[src/rtl/mips_pkg.sv]
// Shared MIPS datapath definitions.
//   XLEN       : datapath width
//   REG_ZERO   : architectural zero register (writes to it are discarded)
//   wb_entry_t : one pending register-file write {rd, data}
package mips_pkg;

  localparam int XLEN = 32;
  localparam logic [4:0] REG_ZERO = 5'd0;

  typedef struct packed {
    logic [4:0]      rd;
    logic [XLEN-1:0] data;
  } wb_entry_t;

endpackage

[src/rtl/wb_bypass_match.sv]
// Bypass lookup over the write-back queue storage.
// Searches the occupied entries (head .. head+count-1) for the newest one whose
// destination matches the query register. Register 0 never matches.
//   entries_i : queue storage (circular buffer)
//   head_i    : index of the oldest occupied entry
//   count_i   : number of occupied entries
//   q_reg_i   : queried register
//   hit_o     : a matching pending entry exists
//   data_o    : data of the newest matching entry, 0 on miss
module wb_bypass_match
  import mips_pkg::*;
#(
  parameter int DEPTH = 4,
  parameter int PW    = $clog2(DEPTH),
  parameter int CW    = $clog2(DEPTH + 1)
) (
  input  wb_entry_t          entries_i [DEPTH],
  input  logic [PW-1:0]      head_i,
  input  logic [CW-1:0]      count_i,
  input  logic [4:0]         q_reg_i,
  output logic               hit_o,
  output logic [XLEN-1:0]    data_o
);

  // Per-age match flags: offset 0 is the oldest entry (the head).
  logic [DEPTH-1:0]    match;
  logic [XLEN-1:0]     data_at [DEPTH];

  genvar gi;
  generate
    for (gi = 0; gi < DEPTH; gi++) begin : g_age
      logic [PW-1:0] idx;
      // Pointer arithmetic wraps naturally because DEPTH is a power of two.
      assign idx         = head_i + PW'(gi);
      assign match[gi]   = (CW'(gi) < count_i) &&
                           (q_reg_i != REG_ZERO) &&
                           (entries_i[idx].rd == q_reg_i);
      assign data_at[gi] = entries_i[idx].data;
    end
  endgenerate

  // Later (younger) matches overwrite earlier ones, so the newest entry wins.
  always_comb begin
    hit_o  = 1'b0;
    data_o = '0;
    for (int k = 0; k < DEPTH; k++) begin
      if (match[k]) begin
        hit_o  = 1'b1;
        data_o = data_at[k];
      end
    end
  end

endmodule

[src/rtl/mips_wb_queue.sv]
// Write-back queue: merges ALU and load results onto the single register-file
// write port, buffering up to DEPTH pending writes, and offers a two-port
// bypass lookup of queued values.
//   clk, rst            : clock, synchronous active-high reset
//   alu_valid/reg/data  : ALU producer, alu_ready back-pressure
//   mem_valid/reg/data  : load producer, mem_ready back-pressure
//   regWrite/W_reg/W_data : register-file write port (combinational from head)
//   q_reg1/2 -> q_hit1/2, q_data1/2 : bypass lookups
//   count, empty, full  : occupancy status
module mips_wb_queue
  import mips_pkg::*;
#(
  parameter int DEPTH = 4
) (
  input  logic                       clk,
  input  logic                       rst,
  input  logic                       alu_valid,
  input  logic [4:0]                 alu_reg,
  input  logic [XLEN-1:0]            alu_data,
  output logic                       alu_ready,
  input  logic                       mem_valid,
  input  logic [4:0]                 mem_reg,
  input  logic [XLEN-1:0]            mem_data,
  output logic                       mem_ready,
  output logic                       regWrite,
  output logic [4:0]                 W_reg,
  output logic [XLEN-1:0]            W_data,
  input  logic [4:0]                 q_reg1,
  input  logic [4:0]                 q_reg2,
  output logic                       q_hit1,
  output logic                       q_hit2,
  output logic [XLEN-1:0]            q_data1,
  output logic [XLEN-1:0]            q_data2,
  output logic [$clog2(DEPTH+1)-1:0] count,
  output logic                       empty,
  output logic                       full
);

  localparam int PW = $clog2(DEPTH);
  localparam int CW = $clog2(DEPTH + 1);
  localparam logic [CW-1:0] ALU_LIMIT = CW'(DEPTH - 1);
  localparam logic [CW-1:0] MEM_LIMIT = CW'(DEPTH - 2);
  localparam logic [CW-1:0] FULL_CNT  = CW'(DEPTH);

  wb_entry_t     entries_q [DEPTH];
  logic [PW-1:0] head_q, head_d;
  logic [PW-1:0] tail_q, tail_d;
  logic [CW-1:0] count_q, count_d;

  logic          alu_push, mem_push, pop;
  logic [PW-1:0] mem_slot;
  wb_entry_t     head_entry;

  // Ready looks only at registered occupancy. The load port keeps one extra
  // slot in reserve so a simultaneous double push can never overflow, even
  // though the same-cycle drain is not credited.
  assign alu_ready = (count_q <= ALU_LIMIT);
  assign mem_ready = (count_q <= MEM_LIMIT);

  // Register-0 transfers are accepted (handshake completes) but not stored.
  assign alu_push = alu_valid && alu_ready && (alu_reg != REG_ZERO);
  assign mem_push = mem_valid && mem_ready && (mem_reg != REG_ZERO);
  assign pop      = (count_q != '0);

  // ALU is older than mem in a double push, so mem lands one slot later.
  assign mem_slot = tail_q + PW'(alu_push);

  always_comb begin
    head_d  = head_q + PW'(pop);
    tail_d  = tail_q + PW'(alu_push) + PW'(mem_push);
    count_d = count_q + CW'(alu_push) + CW'(mem_push) - CW'(pop);
  end

  always_ff @(posedge clk) begin
    if (rst) begin
      head_q  <= '0;
      tail_q  <= '0;
      count_q <= '0;
    end else begin
      head_q  <= head_d;
      tail_q  <= tail_d;
      count_q <= count_d;
    end
  end

  // Storage needs no reset: occupancy alone decides which entries are live.
  always_ff @(posedge clk) begin
    if (!rst) begin
      if (alu_push) entries_q[tail_q]   <= '{rd: alu_reg, data: alu_data};
      if (mem_push) entries_q[mem_slot] <= '{rd: mem_reg, data: mem_data};
    end
  end

  // The register file always accepts, so the head drains every non-empty cycle.
  assign head_entry = entries_q[head_q];
  assign regWrite   = pop;
  assign W_reg      = pop ? head_entry.rd   : 5'd0;
  assign W_data     = pop ? head_entry.data : '0;

  assign count = count_q;
  assign empty = (count_q == '0);
  assign full  = (count_q == FULL_CNT);

  wb_bypass_match #(.DEPTH(DEPTH), .PW(PW), .CW(CW)) u_bypass1 (
    .entries_i (entries_q),
    .head_i    (head_q),
    .count_i   (count_q),
    .q_reg_i   (q_reg1),
    .hit_o     (q_hit1),
    .data_o    (q_data1)
  );

  wb_bypass_match #(.DEPTH(DEPTH), .PW(PW), .CW(CW)) u_bypass2 (
    .entries_i (entries_q),
    .head_i    (head_q),
    .count_i   (count_q),
    .q_reg_i   (q_reg2),
    .hit_o     (q_hit2),
    .data_o    (q_data2)
  );

endmodule

[config.mk]
export PLATFORM = ihp-sg13g2
export DESIGN_NAME = mips_wb_queue
export DESIGN_NICKNAME = d
export VERILOG_FILES = /design/src/rtl/mips_pkg.sv /design/src/rtl/wb_bypass_match.sv /design/src/rtl/mips_wb_queue.sv
export SDC_FILE = /design/constraint.sdc
export NUM_CORES = 1
export LEC_CHECK = 0
export BUFFER_PORTS_ARGS = -buffer_cell sg13g2_buf_2
export CORE_MARGIN = 18
export CORE_UTILIZATION = 60
export DETAILED_ROUTE_END_ITERATION = 6
export GPL_TIMING_DRIVEN = 0
export PLACE_DENSITY = 0.87
export SLEW_MARGIN = 20
export SYNTH_ARGS = -nofsm -noshare
export SYNTH_HDL_FRONTEND = slang
export SYNTH_SLANG_ARGS = --single-unit
[constraint.sdc]
create_clock -name clk -period 1.8 [get_ports clk]
set_input_delay 0 -clock clk [delete_from_list [all_inputs] [get_ports clk]]
set_output_delay 0 -clock clk [all_outputs]
set_load 0.01 [all_outputs]
==> results of run 1 <==
-- power by group through the flow --
stage	combinational, mW	sequential (mW)	clock, mW
final	10.7	7.06	4.18
after global routing	10.7	7.08	4.25
after CTS	8.23	6.87	3.92
after detailed placement	7.33	6.90	0
after global placement	6.76	6.84	0
after floorplan	5.36	6.82	0
-- synth_stat cells (all sizes together) --
| library cell | count |
|---|---|
| mux4 | 143 |
| a21o | 3 |
| a221oi | 34 |
| nand2b | 3 |
| xor2 | 10 |
| nor4 | 38 |
| or2 | 4 |
| nor2b | 7 |
| inv | 41 |
| tiehi | 1 |
| nor3 | 13 |
| nand3 | 41 |
| nor2 | 136 |
| a21oi | 84 |
| buf | 334 |
| and3 | 10 |
| a22oi | 153 |
| or4 | 4 |
| nand3b | 1 |
| o21ai | 171 |
| nand2 | 173 |
| xnor2 | 32 |
| or3 | 2 |
| mux2 | 36 |
| nand4 | 5 |
| and2 | 4 |
| dfrbpq | 155 |
-- registers in the layout (all words and copies together), names as in the netlist --
| signal | cells |
|---|---|
| count | 3 |
| head_q | 2 |
| entries_q | 148 |
| tail_q | 2 |
-- cell families (layout without fill, tap and decap cells) --
logic type / Yosys count / in the layout / share of synthesized area (%)
compound gates: 445 / 445 / 17.4
xor+xnor: 42 / 42 / 2.30
buf+inv: 375 / 966 / 14.0
flops: 155 / 155 / 28.6
mux: 179 / 179 / 23.0
other cells: 1 / 155 / 0.0273
simple gates: 441 / 441 / 14.6
-- final cells by class --
class / count / area, µm²
multi-input combinational: 1107 / 15800
timing repair buffer: 542 / 8140
sequential: 155 / 7600
fill: 951 / 5050
buffer: 329 / 4170
clock buffer: 49 / 1500
tie: 155 / 1120
inverter: 41 / 241
clock inverter: 5 / 27.2
-- worst min-delay path by stage --
stage,endpoint,startpoint
2_1_floorplan,entries_q[105],mem_data[31]
3_3_place_gp,entries_q[7],mem_data[7]
3_5_place_dp,entries_q[27],mem_data[27]
4_1_cts,count[1],alu_valid
5_1_grt,count[1],alu_valid
6_report,count[1],alu_valid
-- tightest hold or removal path, cell delays in order --
cell,delay (ns)
sg13g2_buf_2,0.06
sg13g2_nand2b_1,0.04
sg13g2_buf_1,0.07
sg13g2_a21o_1,0.07
sg13g2_buf_4,0.11
sg13g2_a22oi_1,0.06
sg13g2_a21oi_1,0.08
sg13g2_nor2_1,0.04
-- per-layer routing --
layer / track usage (%) / share of wire, % / vias to the layer above / wire length [µm]
Metal2: 53.5 / 33 / 9557 / 44100
Metal3: 33.0 / 35 / 3727 / 47100
Metal4: 13.6 / 27 / 930 / 36600
Metal5: 0.911 / 5.4 / - / 7300
Metal1: - / - / 7524 / -
-- repair_timing --
| action | CTS | global route |
|---|---|---|
| resized for setup | 359 | 267 |
| endpoints found under the setup margin | 173 | 212 |
| hold buffers | 85 | 0 |
| setup buffers | 87 | 82 |
| endpoints found under the hold margin | 150 | 0 |
| pin swaps | 106 | 104 |
-- placed cells by master, fill, tap and decap left out, drive strengths merged --
master       synthesis  final
dfrbpq             155    155
nand4                5      5
a221oi              34     34
nor2               136    136
or4                  4      4
or3                  2      2
a22oi              153    153
nand3               41     41
nor2b                7      7
mux4               143    143
xnor2               32     32
and3                10     10
buf                334    844
a21oi               84     84
or2                  4      4
nand2b               3      3
inv                 41     46
nor3                13     13
o21ai              171    171
dlygate4sd3          0     76
tiehi                1    155
nand2              173    173
nand3b               1      1
nor4                38     38
mux2                36     36
a21o                 3      3
and2                 4      4
xor2                10     10
==> run_results.csv, run 1 <==
group,metric,value,unit
placement,place_area,30300,µm²
job,cap_viol_max_count,0,
synthesis,synth.area.top_cells,"sg13g2_dfrbpq_1 29%, sg13g2_mux4_1 21%, sg13g2_a22oi_1 6.3%",
worst_setup_path,crit_cells,16,
sta,maxSlewViolCount,0,
drt,drtIter0Drc,4392,
sta,setup_repair_after_global_routing_missed_its_margin,"yes",
grt,grt_overflow_total,0,
synthesis,yosys_warnings,1,
pwr,p_comb_share,48.7,%
pwr,power.leakage,836,nW
synthesis,synth.ff_latch_count,155,
outcome,result_of_the_run,"finished, violations left",
worst_setup_path,required,1.80,ns
pwr,sequentialPowerShare,32.2,%
placement,placement.io_buffers,177,
clocking,cts_tree,"done",
worst_setup_path,path_buf_inv,9,
clocking,cts-buffers-inserted,49,
worst_setup_path,critical_path_class,"flop to output port",
worst_setup_path,worstReg2RegEnd,"entries_q[104]",
worst_setup_path,critical_path.reg2reg.startpoint,"count[2]",
final_layout,antenna_cells_inserted,0,
floorplan,dieArea,60700,µm²
sta,relSlewSlack,83.0,%
pwr,switching_power,8.36,mW
grt,grtUsageTotal,24.3,%
synthesis,synthesis.instances,1638,
final_layout,finalInstanceArea,38600,µm²
worst_setup_path,crit_arrival,2.80,ns
sta,drv_fanout,1,
worst_setup_path,worstPathCellList,"buf_8 -> buf_16 -> buf_16 -> buf_16 -> buf_16 -> mux2_1 -> xnor2_1 -> a22oi_1 -> nand3_1 -> buf_4 -> buf_8 -> buf_8 -> nor4_2 -> a21oi_2 -> a221oi_1 -> buf_2",
final_layout,nNetsFinal,2468,
pwr,power.ir.vdd_worst,14.1,mV
drt,avgViaCountPerCell,9.12,
pwr,p_int,13.6,mW
sta,min_period,2.80,ns
sta,fin_ws,-1.00,ns
placement,detailedPlace.worstSlack,-1.32,ns
clocking,cts-root-to-sink-buffers,3,
clocking,clk_pin_slew_worst_paths,0.03,ns
floorplan,num_tap_cells,0,
pwr,power.share.clock,19.1,%
synthesis,area_of_the_mapped_netlist,26600,µm²
sta,hold_violations,0,
pwr,swShare,38.1,%
placement,dpl.cell_count,2116,
drt,detail_route.wl_per_cell,56.7,µm
worst_setup_path,crit_path_max_fo,8,
sta,finalClockSkew,0.0168,ns
drt,vias,21738,
worst_setup_path,slowest_delay,0.31,ns
sta,layout_worst_path_cycle_share,156,%
outcome,violations_in_the_final_reports,"DRC, fanout limit, setup timing",
worst_setup_path,critical_path.startpoint_type,"flop",
grt,grt_max_degree,17,
floorplan,die_y,246,µm
drt,ant_nets,0,
sta,fin_worst_hold_slack,0.156,ns
pwr,power.density,569,nW/µm²
drt,dr.pass1.iters,7,
synthesis,synthDistinctLibCells,36,
synthesis,avg_cell_area_syn,16.2,µm²
clocking,clkSinkCount,155,
final_layout,final_cells,2383,
worst_setup_path,crit_path_from,"head_q[1]",
final_layout,syn_to_final_growth,45.2,%
clocking,h-tree-depth,5,
grt,antenna_found_initial,0,
floorplan,ios,199,
floorplan,design.core.area,43600,µm²
worst_setup_path,timing.reg2reg.setup_slack,-0.17,ns
worst_setup_path,cpMaxStageDelayCell,"sg13g2_a221oi_1",
floorplan,fp.dieW,246,µm
synthesis,post_synthesis_sequential_area_ratio,28.6,%
final_layout,finalCoreUtilization,88.4,%
synthesis,yosys.area.top_type_share,28.6,%
final_layout,drive_above_1_share,30.3,%
synthesis,netlist.top_cell.by_area,"sg13g2_dfrbpq_1",
floorplan,floorplan.rows,55,
worst_setup_path,timing.critical_path.to_type,"output port",
drt,route.final.wire_length,135000,µm
sta,setup-tns-final,-56.85,ns
worst_setup_path,r2r_cells,13,
sta,measured_slew_at_the_worst_slew_check_pin,0.425,ns
grt,grt_pass1_vias,18488,
placement,finalWeightedCongestion,0.589,
placement,hpwl,69600,µm
worst_setup_path,critPathTopFamily,"buffers and inverters",
sta,finalSetupViolCount,142,
drt,drt_drc_violations_left,6,
clocking,cts-root-buf,"sg13g2_buf_8",
worst_setup_path,critPathCapture,"q_data2[30]",
grt,grt_first_pass_wirelength,162000,µm
worst_setup_path,critPathMostFrequentCell,"sg13g2_buf_16",
sta,max_freq,0.357,GHz
worst_hold_path,hold_depth,8,
floorplan,initial_core_util,60.9,%
clocking,clock_latency,0.41,ns
pwr,power.total,21.9,mW
worst_hold_path,min-delay-path-class,"input port to flop",
Power figures use the tool's default switching activity.
==> run 2: changes to the inputs <==
Settings changed: PLACE_DENSITY 0.87 to 0.82.
==> run_results.csv, run 2 (synthesized netlist as in run 1, its figures left out) <==
group,metric,value,unit
grt,grt_pass1_vias,17190,
floorplan,dieArea,60700,µm²
job,cap_viol_max_count,0,
grt,antenna_found_initial,0,
sta,finalSetupViolCount,125,
worst_hold_path,min-delay-path-class,"input port to flop",
worst_setup_path,critical_path_class,"flop to output port",
drt,avgViaCountPerCell,8.70,
floorplan,fp.dieW,246,µm
grt,grtUsageTotal,22.0,%
worst_setup_path,crit_arrival,2.64,ns
pwr,power.total,20.9,mW
outcome,violations_in_the_final_reports,"fanout limit, setup timing",
sta,relSlewSlack,83.4,%
sta,fin_worst_hold_slack,0.0651,ns
drt,vias,20329,
floorplan,floorplan.rows,55,
floorplan,initial_core_util,60.9,%
clocking,cts_tree,"done",
final_layout,final_cells,2338,
final_layout,fill_cells,1202,
final_layout,nNetsFinal,2423,
sta,drv_fanout,1,
worst_setup_path,critical_path.startpoint_type,"flop",
final_layout,layout_commonest_cell,"sg13g2_buf_1",
grt,grt_max_degree,17,
sta,finalClockSkew,0.0154,ns
final_layout,antenna_cells_inserted,0,
final_layout,registers.top_by_ff_count,"entries_q",
pwr,power.ir.vdd_worst,12.0,mV
sta,setup-tns-final,-51.39,ns
worst_setup_path,crit_path_max_fo,6,
worst_setup_path,timing.critical_path.to_type,"output port",
sta,hold_violations,0,
clocking,clock_latency,0.40,ns
sta,max_freq,0.379,GHz
final_layout,most-common-layout-cells,"279 x sg13g2_buf_1, 259 x sg13g2_buf_2, 171 x sg13g2_o21ai_1, 168 x sg13g2_nand2_1, 155 x sg13g2_tiehi",
pwr,power.leakage,860,nW
placement,dpl.cell_count,2116,
sta,maxSlewViolCount,0,
drt,drt_drc_violations_left,0,
drt,route.final.wire_length,120000,µm
final_layout,drive_above_1_share,27.8,%
grt,grt_first_pass_wirelength,148000,µm
clocking,clkSinkCount,155,
clocking,clk_pin_slew_worst_paths,0.03,ns
clocking,cts-buffers-inserted,49,
pwr,power.density,565,nW/µm²
clocking,cts-root-buf,"sg13g2_buf_8",
clocking,cts-root-to-sink-buffers,3,
final_layout,syn_to_final_growth,39.5,%
sta,layout_worst_path_cycle_share,147,%
drt,detail_route.wl_per_cell,51.4,µm
floorplan,die_y,246,µm
floorplan,num_tap_cells,0,
placement,detailedPlace.worstSlack,-1.40,ns
placement,finalWeightedCongestion,0.564,
drt,dr.pass1.iters,5,
sta,setup_repair_after_global_routing_missed_its_margin,"yes",
floorplan,ios,199,
floorplan,design.core.area,43600,µm²
placement,placement.io_buffers,177,
sta,min_period,2.64,ns
outcome,result_of_the_run,"finished, violations left",
grt,grt_overflow_total,0,
worst_setup_path,required,1.80,ns
sta,measured_slew_at_the_worst_slew_check_pin,0.417,ns
drt,drtIter0Drc,3737,
final_layout,max_ffs_per_register,148,
drt,ant_nets,0,
sta,fin_ws,-0.842,ns
placement,hpwl,69500,µm
clocking,h-tree-depth,5,
-- run 2: worst paths after layout --
kind                  start        endpoint  slack, ns  cells after the start
setup / recovery  head_q[0]      q_data1[4]      -0.84                     16
hold / removal    mem_valid        count[1]       0.07                      7
hold reg to reg    count[1]        count[1]       0.38                      2
setup reg to reg   count[2]  entries_q[122]      -0.14                     16
-- run 2: metrics by stage --
step	cell area, µm²	util, %
after CTS	35600	81.7
after floorplan	27700	-
final	37000	84.9
after global routing	37000	84.9
after global placement	29300	67.1
after detailed placement	30300	69.6
-- run 2: timing repair --
action                     in CTS  in global routing
resized for setup             311                174
hold endpoints to repair      149                  0
setup endpoints to repair     162                198
setup buffers                  55                 43
pin swaps                      97                 35
hold buffers                   81                  0
-- run 2: final cells by class --
cell class | count | area, µm² | share of cell area [%]
multi-input cells | 1107 | 15600 | 42.1
clock buffers | 49 | 1500 | 4.06
repair buffers | 496 | 6950 | 18.8
tie cells | 155 | 1120 | 3.04
inverters | 41 | 250 | 0.676
clock inverters | 5 | 27.2 | 0.0735
flip-flops and latches | 155 | 7600 | 20.5
plain buffers | 330 | 3990 | 10.8
-- run 2: power breakdown --
part	switching, mW	internal, mW
Sequential	0.356	6.65
Combinational	5.77	4.07
Clock	1.43	2.65
Total	7.55	13.4
-- run 2: routing by layer --
| metal | up-vias | part of all wire [%] | track usage [%] | wire length [µm] |
|---|---|---|---|---|
| Metal1 | 7427 | - | - | - |
| Metal4 | 588 | 24 | 9.04 | 29100 |
| Metal2 | 9176 | 35 | 49.7 | 42400 |
| Metal3 | 3138 | 37 | 31.5 | 44200 |
| Metal5 | - | 3.8 | 0.657 | 4590 |
-- run 2: worst max-delay path, stage by stage (launching register included) --
cell and delay [ns]:
sg13g2_dfrbpq_2 0.24, sg13g2_buf_16 0.10, sg13g2_buf_16 0.07, sg13g2_mux4_1 0.27, sg13g2_buf_1 0.10, sg13g2_buf_1 0.11, sg13g2_xnor2_1 0.17, sg13g2_nand3_1 0.13
sg13g2_buf_4 0.13, sg13g2_buf_1 0.08, sg13g2_buf_1 0.10, sg13g2_buf_1 0.10, sg13g2_buf_1 0.11, sg13g2_nand3_1 0.13, sg13g2_and3_1 0.12, sg13g2_o21ai_1 0.14
sg13g2_buf_2 0.13
==> run 3: changes to the inputs <==
Settings changed: CORE_MARGIN 18 to default.
==> run_results.csv, run 3 (synthesized netlist as in run 1, its figures left out) <==
group,metric,value,unit
pwr,power.leakage,857,nW
final_layout,most-common-layout-cells,"276 x sg13g2_buf_2, 264 x sg13g2_buf_1, 171 x sg13g2_o21ai_1, 165 x sg13g2_nand2_1, 155 x sg13g2_tiehi",
placement,detailedPlace.worstSlack,-1.31,ns
clocking,cts-buffers-inserted,49,
floorplan,design.core.area,43600,µm²
worst_setup_path,critical_path_class,"flop to output port",
sta,max_freq,0.366,GHz
drt,avgViaCountPerCell,8.87,
worst_setup_path,critical_path.reg2reg.startpoint,"count[2]",
outcome,result_of_the_run,"finished, violations left",
clocking,cts_tree,"done",
drt,metal3WireLength,45700,µm
drt,vias,20794,
final_layout,drive_above_1_share,28.5,%
placement,placement.io_buffers,177,
drt,drt-metal2-wl,43000,µm
final_layout,nNetsFinal,2430,
pwr,power.total,21.3,mW
worst_setup_path,crit_path_from,"head_q[0]",
worst_setup_path,crit_path_max_fo,8,
outcome,violations_in_the_final_reports,"fanout limit, setup timing",
floorplan,fp.dieW,245,µm
drt,drtIter0Drc,3985,
clocking,cts-root-buf,"sg13g2_buf_8",
floorplan,ios,199,
sta,maxSlewViolCount,0,
clocking,clock_latency,0.39,ns
sta,layout_worst_path_cycle_share,152,%
final_layout,layout_commonest_cell,"sg13g2_buf_2",
drt,dr.pass1.iters,6,
floorplan,initial_core_util,60.9,%
worst_setup_path,timing.critical_path.to_type,"output port",
worst_setup_path,critical_path.startpoint_type,"flop",
grt,grt_overflow_total,0,
job,cap_viol_max_count,0,
sta,drv_fanout,1,
final_layout,antenna_cells_inserted,0,
grt,grtUsageTotal,23.2,%
sta,hold_violations,0,
sta,finalClockSkew,0.0106,ns
placement,finalWeightedCongestion,0.579,
pwr,power.density,570,nW/µm²
grt,grt_first_pass_wirelength,155000,µm
final_layout,syn_to_final_growth,40.6,%
drt,detail_route.wl_per_cell,53.6,µm
clocking,clkSinkCount,155,
worst_hold_path,holdCritStartpoint,"mem_valid",
clocking,cts-root-to-sink-buffers,3,
sta,setup_repair_after_global_routing_missed_its_margin,"yes",
floorplan,dieArea,60200,µm²
drt,drt_drc_violations_left,0,
floorplan,num_tap_cells,0,
floorplan,die_y,245,µm
sta,measured_slew_at_the_worst_slew_check_pin,0.412,ns
grt,grt_pass1_vias,17905,
drt,wl_metal4,31700,µm
floorplan,floorplan.rows,55,
clocking,clk_pin_slew_worst_paths,0.03,ns
final_layout,registers.top_by_ff_count,"entries_q",
drt,route.final.wire_length,126000,µm
sta,relSlewSlack,83.6,%
placement,hpwl,69600,µm
grt,antenna_found_initial,0,
worst_hold_path,min-delay-path-class,"input port to flop",
worst_setup_path,required,1.80,ns
worst_setup_path,crit_arrival,2.73,ns
pwr,power.ir.vdd_worst,7.06,mV
grt,grt_max_degree,17,
sta,min_period,2.73,ns
final_layout,max_ffs_per_register,148,
clocking,h-tree-depth,5,
sta,fin_ws,-0.929,ns
sta,finalSetupViolCount,78,
drt,ant_nets,0,
run 3: changes by cell type in the layout (fill, tap and decap cells not counted), sizes merged:
cell  delta
buf      +7
run 3: layout make-up:
class | count | area (µm²)
plain buffers | 329 | 4050
clock buffers | 49 | 1500
clock inverters | 5 | 27.2
fillers | 1156 | 6290
inverters | 41 | 230
multi-input cells | 1107 | 15600
flip-flops and latches | 155 | 7600
tie cells | 155 | 1120
repair buffers | 504 | 7210
run 3: metal layers:
layer | vias to the layer above | track usage (%) | share of wire, %
Metal5 | - | 0.975 | 4.3
Metal3 | 3331 | 32.6 | 36
Metal1 | 7456 | - | -
Metal4 | 776 | 11.0 | 25
Metal2 | 9231 | 51.4 | 34
run 3: worst paths after layout:
kind / endpoint / slack, ns / cells past startpoint
setup / recovery: q_data1[22] / -0.93 / 16
hold / removal: count[1] / 0.06 / 7
setup reg to reg: entries_q[92] / -0.06 / 12
hold reg to reg: count[1] / 0.37 / 2
run 3: critical path: stages (launching register included):
cell	delay [ns]
sg13g2_dfrbpq_2	0.19
sg13g2_buf_8	0.09
sg13g2_buf_8	0.08
sg13g2_mux4_1	0.22
sg13g2_buf_1	0.11
sg13g2_buf_2	0.10
sg13g2_buf_1	0.09
sg13g2_nand2_1	0.09
sg13g2_a221oi_1	0.32
sg13g2_and3_2	0.24
sg13g2_buf_8	0.11
sg13g2_buf_16	0.08
sg13g2_buf_16	0.08
sg13g2_nand2_1	0.09
sg13g2_and3_1	0.14
sg13g2_o21ai_1	0.17
sg13g2_buf_2	0.14
run 3: per-stage QoR:
step | hold slack, ns | instances | area, µm² | util, % | setup TNS, ns
floorplan | 0.139 | 1792 | 27700 | - | 0
global placement | 0.227 | 1969 | 29300 | 67.1 | -1.68
detailed placement | 0.236 | 2116 | 30300 | 69.6 | -91.33
CTS | 0.0201 | 2326 | 36000 | 82.6 | -34.34
global route | 0.0593 | 2345 | 37300 | 85.6 | -57.75
finish | 0.0605 | 2345 | 37300 | 85.6 | -51.66
run 3: power breakdown:
group	internal [mW]	total (mW)	switching [mW]
combinational	4.15	10.1	5.98
clock	2.65	4.14	1.49
sequential	6.64	7.00	0.354
run 3: what timing repair did:
action	4_1_cts	5_1_grt
endpoints found under the setup margin	183	205
cloned	0	0
pin swaps	92	57
resized for setup	331	181
hold buffers	82	0
endpoints found under the hold margin	149	0
setup buffers	81	42
